**src/rtl/instr_feeder.sv**
```systemverilog
// instr_feeder: program-memory sequencer driving DIN/Run of processador_multiciclo.
// Optional single-step mode is enabled by defining FEEDER_SINGLE_STEP_EN.
module instr_feeder #(
  parameter int unsigned DEPTH      = 16,
  parameter int unsigned ADDR_W     = 4,
  parameter logic [2:0]  MVI_OPCODE = 3'b001,
  parameter int unsigned TIMEOUT    = 15
) (
  input  logic              Clock,
  input  logic              Resetn,
  input  logic              Start,
  input  logic [ADDR_W:0]   Length,
  input  logic              WrEn,
  input  logic [ADDR_W-1:0] WrAddr,
  input  logic [15:0]       WrData,
  input  logic              Step,
  input  logic              Done,
  output logic [15:0]       DIN,
  output logic              Run,
  output logic              Busy,
  output logic              Halted,
  output logic              Error,
  output logic [ADDR_W-1:0] PC,
  output logic [7:0]        InstrCount
);

  localparam int unsigned     WD_W    = $clog2(TIMEOUT + 1);
  localparam logic [ADDR_W:0] DEPTH_L = (ADDR_W + 1)'(DEPTH);

  typedef enum logic [2:0] {
    S_IDLE,
    S_FETCH,
    S_EXEC,
    S_PAUSE,
    S_HALT,
    S_FAULT
  } state_e;

  state_e            state_q, state_d;
  logic [ADDR_W:0]   pc_q, pc_d;
  logic [7:0]        cnt_q, cnt_d;
  logic [WD_W-1:0]   wdog_q, wdog_d;
  logic              mvi_q, mvi_d;
  logic [15:0]       mem_q [DEPTH];

  logic [ADDR_W:0]   len_eff;
  logic [ADDR_W+1:0] pc_inc1;
  logic [ADDR_W+1:0] pc_next;
  logic [15:0]       word_cur;
  logic [15:0]       word_imm;
  logic              fetch_is_mvi;
  logic              mvi_fault;
  logic              prog_open;
  logic              step_rise;

  assign len_eff      = (Length > DEPTH_L) ? DEPTH_L : Length;
  assign pc_inc1      = {1'b0, pc_q} + 1'b1;
  assign pc_next      = {1'b0, pc_q} + (mvi_q ? (ADDR_W + 2)'(2) : (ADDR_W + 2)'(1));
  assign word_cur     = mem_q[pc_q[ADDR_W-1:0]];
  assign word_imm     = mem_q[pc_inc1[ADDR_W-1:0]];
  assign fetch_is_mvi = (word_cur[8:6] == MVI_OPCODE);
  // An mvi whose immediate would lie past the program end cannot be issued.
  assign mvi_fault    = fetch_is_mvi && (pc_inc1 >= {1'b0, len_eff});
  assign prog_open    = (state_q == S_IDLE) || (state_q == S_HALT);

`ifdef FEEDER_SINGLE_STEP_EN
  logic step_q;

  always_ff @(posedge Clock or negedge Resetn) begin
    if (!Resetn) step_q <= 1'b0;
    else         step_q <= Step;
  end

  assign step_rise = Step && !step_q;
`else
  logic unused_step;
  assign unused_step = Step;
  assign step_rise   = 1'b0;
`endif

  // NOTE: program memory has no reset; contents survive Resetn and only WrEn changes them.
  always_ff @(posedge Clock) begin
    if (WrEn && prog_open) mem_q[WrAddr] <= WrData;
  end

  // NOTE: every sequential assignment is non-blocking so all flops update from pre-edge values.
  always_ff @(posedge Clock or negedge Resetn) begin
    if (!Resetn) begin
      state_q <= S_IDLE;
      pc_q    <= '0;
      cnt_q   <= '0;
      wdog_q  <= '0;
      mvi_q   <= 1'b0;
    end else begin
      state_q <= state_d;
      pc_q    <= pc_d;
      cnt_q   <= cnt_d;
      wdog_q  <= wdog_d;
      mvi_q   <= mvi_d;
    end
  end

  // NOTE: defaults first so no path through the case leaves a variable unassigned (no latches).
  always_comb begin
    state_d = state_q;
    pc_d    = pc_q;
    cnt_d   = cnt_q;
    wdog_d  = wdog_q;
    mvi_d   = mvi_q;
    unique case (state_q)
      S_IDLE, S_HALT: begin
        if (Start) begin
          if (len_eff == '0) begin
            state_d = S_HALT;
          end else begin
            pc_d    = '0;
            cnt_d   = '0;
            wdog_d  = '0;
            state_d = S_FETCH;
          end
        end
      end
      S_FETCH: begin
        mvi_d   = fetch_is_mvi;
        wdog_d  = '0;
        state_d = mvi_fault ? S_FAULT : S_EXEC;
      end
      S_EXEC: begin
        if (Done) begin
          pc_d   = pc_next[ADDR_W:0];
          cnt_d  = (cnt_q == 8'hFF) ? cnt_q : cnt_q + 8'd1;
          wdog_d = '0;
          if (pc_next >= {1'b0, len_eff}) begin
            state_d = S_HALT;
          end else begin
`ifdef FEEDER_SINGLE_STEP_EN
            state_d = S_PAUSE;
`else
            state_d = S_FETCH;
`endif
          end
        end else begin
          wdog_d = wdog_q + 1'b1;
          if (wdog_q == WD_W'(TIMEOUT - 1)) state_d = S_FAULT;
        end
      end
      S_PAUSE: begin
        if (step_rise) state_d = S_FETCH;
      end
      S_FAULT: begin
        state_d = S_FAULT;
      end
      default: begin
        state_d = S_IDLE;
      end
    endcase
  end

  always_comb begin
    DIN    = '0;
    Run    = 1'b0;
    Busy   = 1'b0;
    Halted = 1'b0;
    Error  = 1'b0;
    unique case (state_q)
      S_FETCH: begin
        Busy  = 1'b1;
        DIN   = word_cur;
        Run   = !mvi_fault;
        Error = mvi_fault;
      end
      S_EXEC: begin
        Busy = 1'b1;
        DIN  = mvi_q ? word_imm : word_cur;
      end
      S_PAUSE: begin
        Busy = 1'b1;
        DIN  = word_cur;
      end
      S_HALT:  Halted = 1'b1;
      S_FAULT: Error  = 1'b1;
      default: begin
        DIN = '0;
      end
    endcase
  end

  assign PC         = pc_q[ADDR_W-1:0];
  assign InstrCount = cnt_q;

endmodule

```
**config.mk**
```make
export PLATFORM = asap7
export DESIGN_NAME = instr_feeder
export DESIGN_NICKNAME = d
export VERILOG_FILES = /design/src/rtl/instr_feeder.sv
export SDC_FILE = /design/constraint.sdc
export NUM_CORES = 1
export LEC_CHECK = 0
export ABC_AREA = 1
export ABC_CLOCK_PERIOD_IN_PS = 450
export BUFFER_PORTS_ARGS = -buffer_cell BUFx2_ASAP7_75t_R
export CORE_UTILIZATION = 57
export CORNER = WC
export DETAILED_ROUTE_END_ITERATION = 10
export GPL_TIMING_DRIVEN = 0
export PLACE_DENSITY = 0.87
export SLEW_MARGIN = 5
export SYNTH_ARGS = -nofsm -noshare
export SYNTH_HDL_FRONTEND = slang
export SYNTH_SLANG_ARGS = --single-unit
```
**constraint.sdc**
```tcl
# times in ps, capacitances in fF
create_clock -name Clock -period 450 [get_ports Clock]
set_input_delay 67.5 -clock Clock [delete_from_list [all_inputs] [get_ports Clock]]
set_output_delay 67.5 -clock Clock [all_outputs]
set_load 0.5 [all_outputs]
```
==> impl_metrics.env <==
export IMPL_n_antenna_cell=0
export IMPL_endpoint_kind="output port"
export IMPL_worstPathMaxFanout=7
export IMPL_layout_drive_gt1_share_pct=34.2
export IMPL_cpPeakStageDelay_ps=93
export IMPL_arrival_ps=649
export IMPL_finalNetCount=2341
export IMPL_portBuffers=58
export IMPL_root_buffer="BUFx4"
export IMPL_placedCellCount=2239
export IMPL_setup_tns_final_ps=-7720
export IMPL_cp_data_required_time_ps=383
export IMPL_area_growth_pct=25.8
export IMPL_pre_cts_slack_ps=-144
export IMPL_clk_path_buf_depth=3
export IMPL_violations="negative setup slack"
export IMPL_clock_latency_ps=146
export IMPL_leakagePower_nw=4440
export IMPL_criticalPathCategory="flip-flop to output port"
export IMPL_setup_ws_ps=-266
export IMPL_skew_ps=10.8
export IMPL_final_core_util_pct=72.5
export IMPL_path_depth=11
export IMPL_relSlewSlack_pct=47.8
export IMPL_clk_pin_slew_ps=26
export IMPL_ys_flop_type="DFFHQNx1"
export IMPL_critPathBufInv=5
export IMPL_netlist_area_sq_um=238
export IMPL_fin_cells=2480
export IMPL_numCtsBuffers=35
export IMPL_dpl_hpwl_um=5160
export IMPL_grt_use_total_pct=16.9
export IMPL_async_flop_share_pct=7.58
export IMPL_max_cap_viol_count=0
export IMPL_irDropWorstVdd_mv=6.35
export IMPL_routedWlPerCell_um=3.26
export IMPL_dieWidth_um=22.4
export IMPL_cts_tree="built"
export IMPL_regToRegStartpoint="pc_q[1]"
export IMPL_report_final_setup_viol=257
export IMPL_firstDrtPassIters=5
export IMPL_start_kind="flip-flop"
export IMPL_grt_ovfl_total=0
export IMPL_register_area_sq_um=82.6
export IMPL_synthCells=2011
export IMPL_yosys_register_bits=277
export IMPL_remaining_drc_errors=0
export IMPL_coreArea_sq_um=413
export IMPL_wl_m3_um=3900
export IMPL_critPathSlowestCell="DFFASRHQNx1"
export IMPL_finalWirelength_um=8090
export IMPL_max_freq_ghz=1.40
export IMPL_r2r_slack_ps=-112
export IMPL_timing_final_hold_violations=0
export IMPL_clock_sinks=277
export IMPL_die_area_sq_um=504
export IMPL_die_h_um=22.4
export IMPL_htree_levels=2
export IMPL_worst_slew_pin_slew_ps=167
export IMPL_ios=63
export IMPL_multiInputGateArea_sq_um=143
export IMPL_post_route_period_util_pct=159
export IMPL_num_vias=21500
export IMPL_fillers=1628
export IMPL_via_per_inst=8.67
export IMPL_reg2reg_depth=16
export IMPL_dr_wl_m4_um=1550
export IMPL_gp_congestion=0.679
export IMPL_final_antenna_net_count=0
export IMPL_start_util_pct=57.7
export IMPL_power_density_nw_per_um2=13300
export IMPL_critPathLaunch="pc_q[1]"
export IMPL_synth_cell_types=40
export IMPL_finalCriticalPeriod_ps=716
export IMPL_finalMaxSlewViolations=0
export IMPL_drt_m2_wl_um=2080
export IMPL_synth_seq_area_share_pct=34.7
export IMPL_status="complete, but fails checks"
export IMPL_rows=75
export IMPL_hold_slack_ps=10.1
export IMPL_hold_class="input pin to asynchronous set/reset pin"
export IMPL_ys_warn_count=1
export IMPL_rsz0062_at_grt="yes"
export IMPL_grt_pass1_wl_um=10400
export IMPL_grt_start_max_net_pins=22
export IMPL_cp_top_family="buffers and inverters"
export IMPL_grt_pass1_vias=18500
export IMPL_drt_initial_drc_count=646
export IMPL_cp_cell_sequence="BUFx6f > NOR2x2 > BUFx6f > NOR2x2 > BUFx12f > BUFx4 > OA211x2 > OR3x1 > AOI21x1 > OAI21x1 > BUFx3"
export IMPL_avgSynthCellArea_sq_um=0.119
-- sequential cells by signal, indices dropped and copies added (netlist names) --
name,count
InstrCount,8
pc_q,5
wdog_q,4
mem_q,256
state_q,3
mvi_q,1
-- synth_stat cells (46+ instances only) --
library cell	count	area (sq um)
AO21x1	414	36.2
NOR2x1	342	29.9
DFFHQNx1	256	74.6
INVx1	185	8.09
BUFx2	133	9.70
NAND2x1	107	9.36
OA211x2	83	9.68
OAI21x1	76	8.86
AOI21x1	54	6.30
OR3x1	54	4.72
AO22x1	50	6.56
AND3x1	46	4.02
-- cell type report --
type                            count  area share (%)
Buffer                            170            8.98
Clock buffer                       55            2.86
Clock inverter                      3          0.0729
Inverter                          194            3.03
Multi-Input combinational cell   1368            47.6
Sequential cell                   277            27.6
Tap cell                          150            1.46
Tie cell                           21           0.306
Timing Repair Buffer              242            8.17
-- cell usage in the layout (no fill, tap or decap), types with 3 or more instances in the layout --
master,instances
AND2x2,21
AND2x4,3
AND3x1,23
AND3x4,21
AO21x1,413
AO22x1,50
AO32x1,10
AOI211x1,5
AOI21x1,54
AOI22x1,6
BUFx10,4
BUFx12f,69
BUFx2,168
BUFx3,66
BUFx4,17
BUFx4f,27
BUFx6f,82
BUFx8,33
DFFASRHQNx1,21
DFFHQNx1,256
INVx1,178
INVx2,7
INVx3,7
NAND2x1,104
NAND2x2,7
NOR2x1,231
NOR2x2,114
OA211x2,83
OA21x2,38
OA22x2,10
OAI21x1,76
OAI22x1,22
OR3x1,54
TIEHIx1,21
XOR2x2,8
-- logic make-up (layout without fill, tap and decap cells) --
logic type / Yosys count / in the layout / synth area share (%)
compound gates: 770 / 770 / 33.3
simple gates: 588 / 588 / 21.9
buf+inv: 365 / 664 / 9.40
flops: 277 / 277 / 34.7
xor+xnor: 8 / 8 / 0.538
fa+ha+maj: 2 / 2 / 0.141
other cells: 1 / 21 / 0.0184
-- per-layer routing --
layer  GRT usage, %  part of all wire (%)  vias to the layer above
M1                -                     -                     7343
M7            0.466                 0.099                        -
M6            0.160                  0.37                        2
M5             7.05                   6.4                       42
M4             5.87                    19                      558
M3             34.9                    48                     2568
M2             34.7                    26                    11000
-- timing repair --
action,CTS,global route
setup buffers,47,58
endpoints found under the setup margin,291,178
pin swaps,25,42
hold buffers,37,2
gates cloned,7,36
gates resized for setup,275,351
endpoints found under the hold margin,122,10
-- worst min-delay path: stages --
cell   delay, ps
BUFx2         20
BUFx2         23
BUFx2         24
BUFx2         73
-- report_power, final --
part           switching (mW)  internal, mW
Combinational           0.992          1.13
Sequential              0.296          1.06
Clock                   0.212         0.283
Total                    1.50          2.47
-- metrics by stage --
stage	area (sq um)	total power, mW
6_report	300	3.98
4_1_cts	274	3.69
2_1_floorplan	240	2.79
3_5_place_dp	249	3.11
5_1_grt	300	4.04
3_3_place_gp	249	3.07
-- worst paths after layout --
path / to
worst max-delay path: DIN[11]
max in group asynchronous: InstrCount[3]
worst min register to register: InstrCount[7]
worst max register to register: state_q[0]
min in group Clock: mem_q[2][8]
worst min-delay path: pc_q[3]
Note: power is estimated with default switching activity, not from simulation.
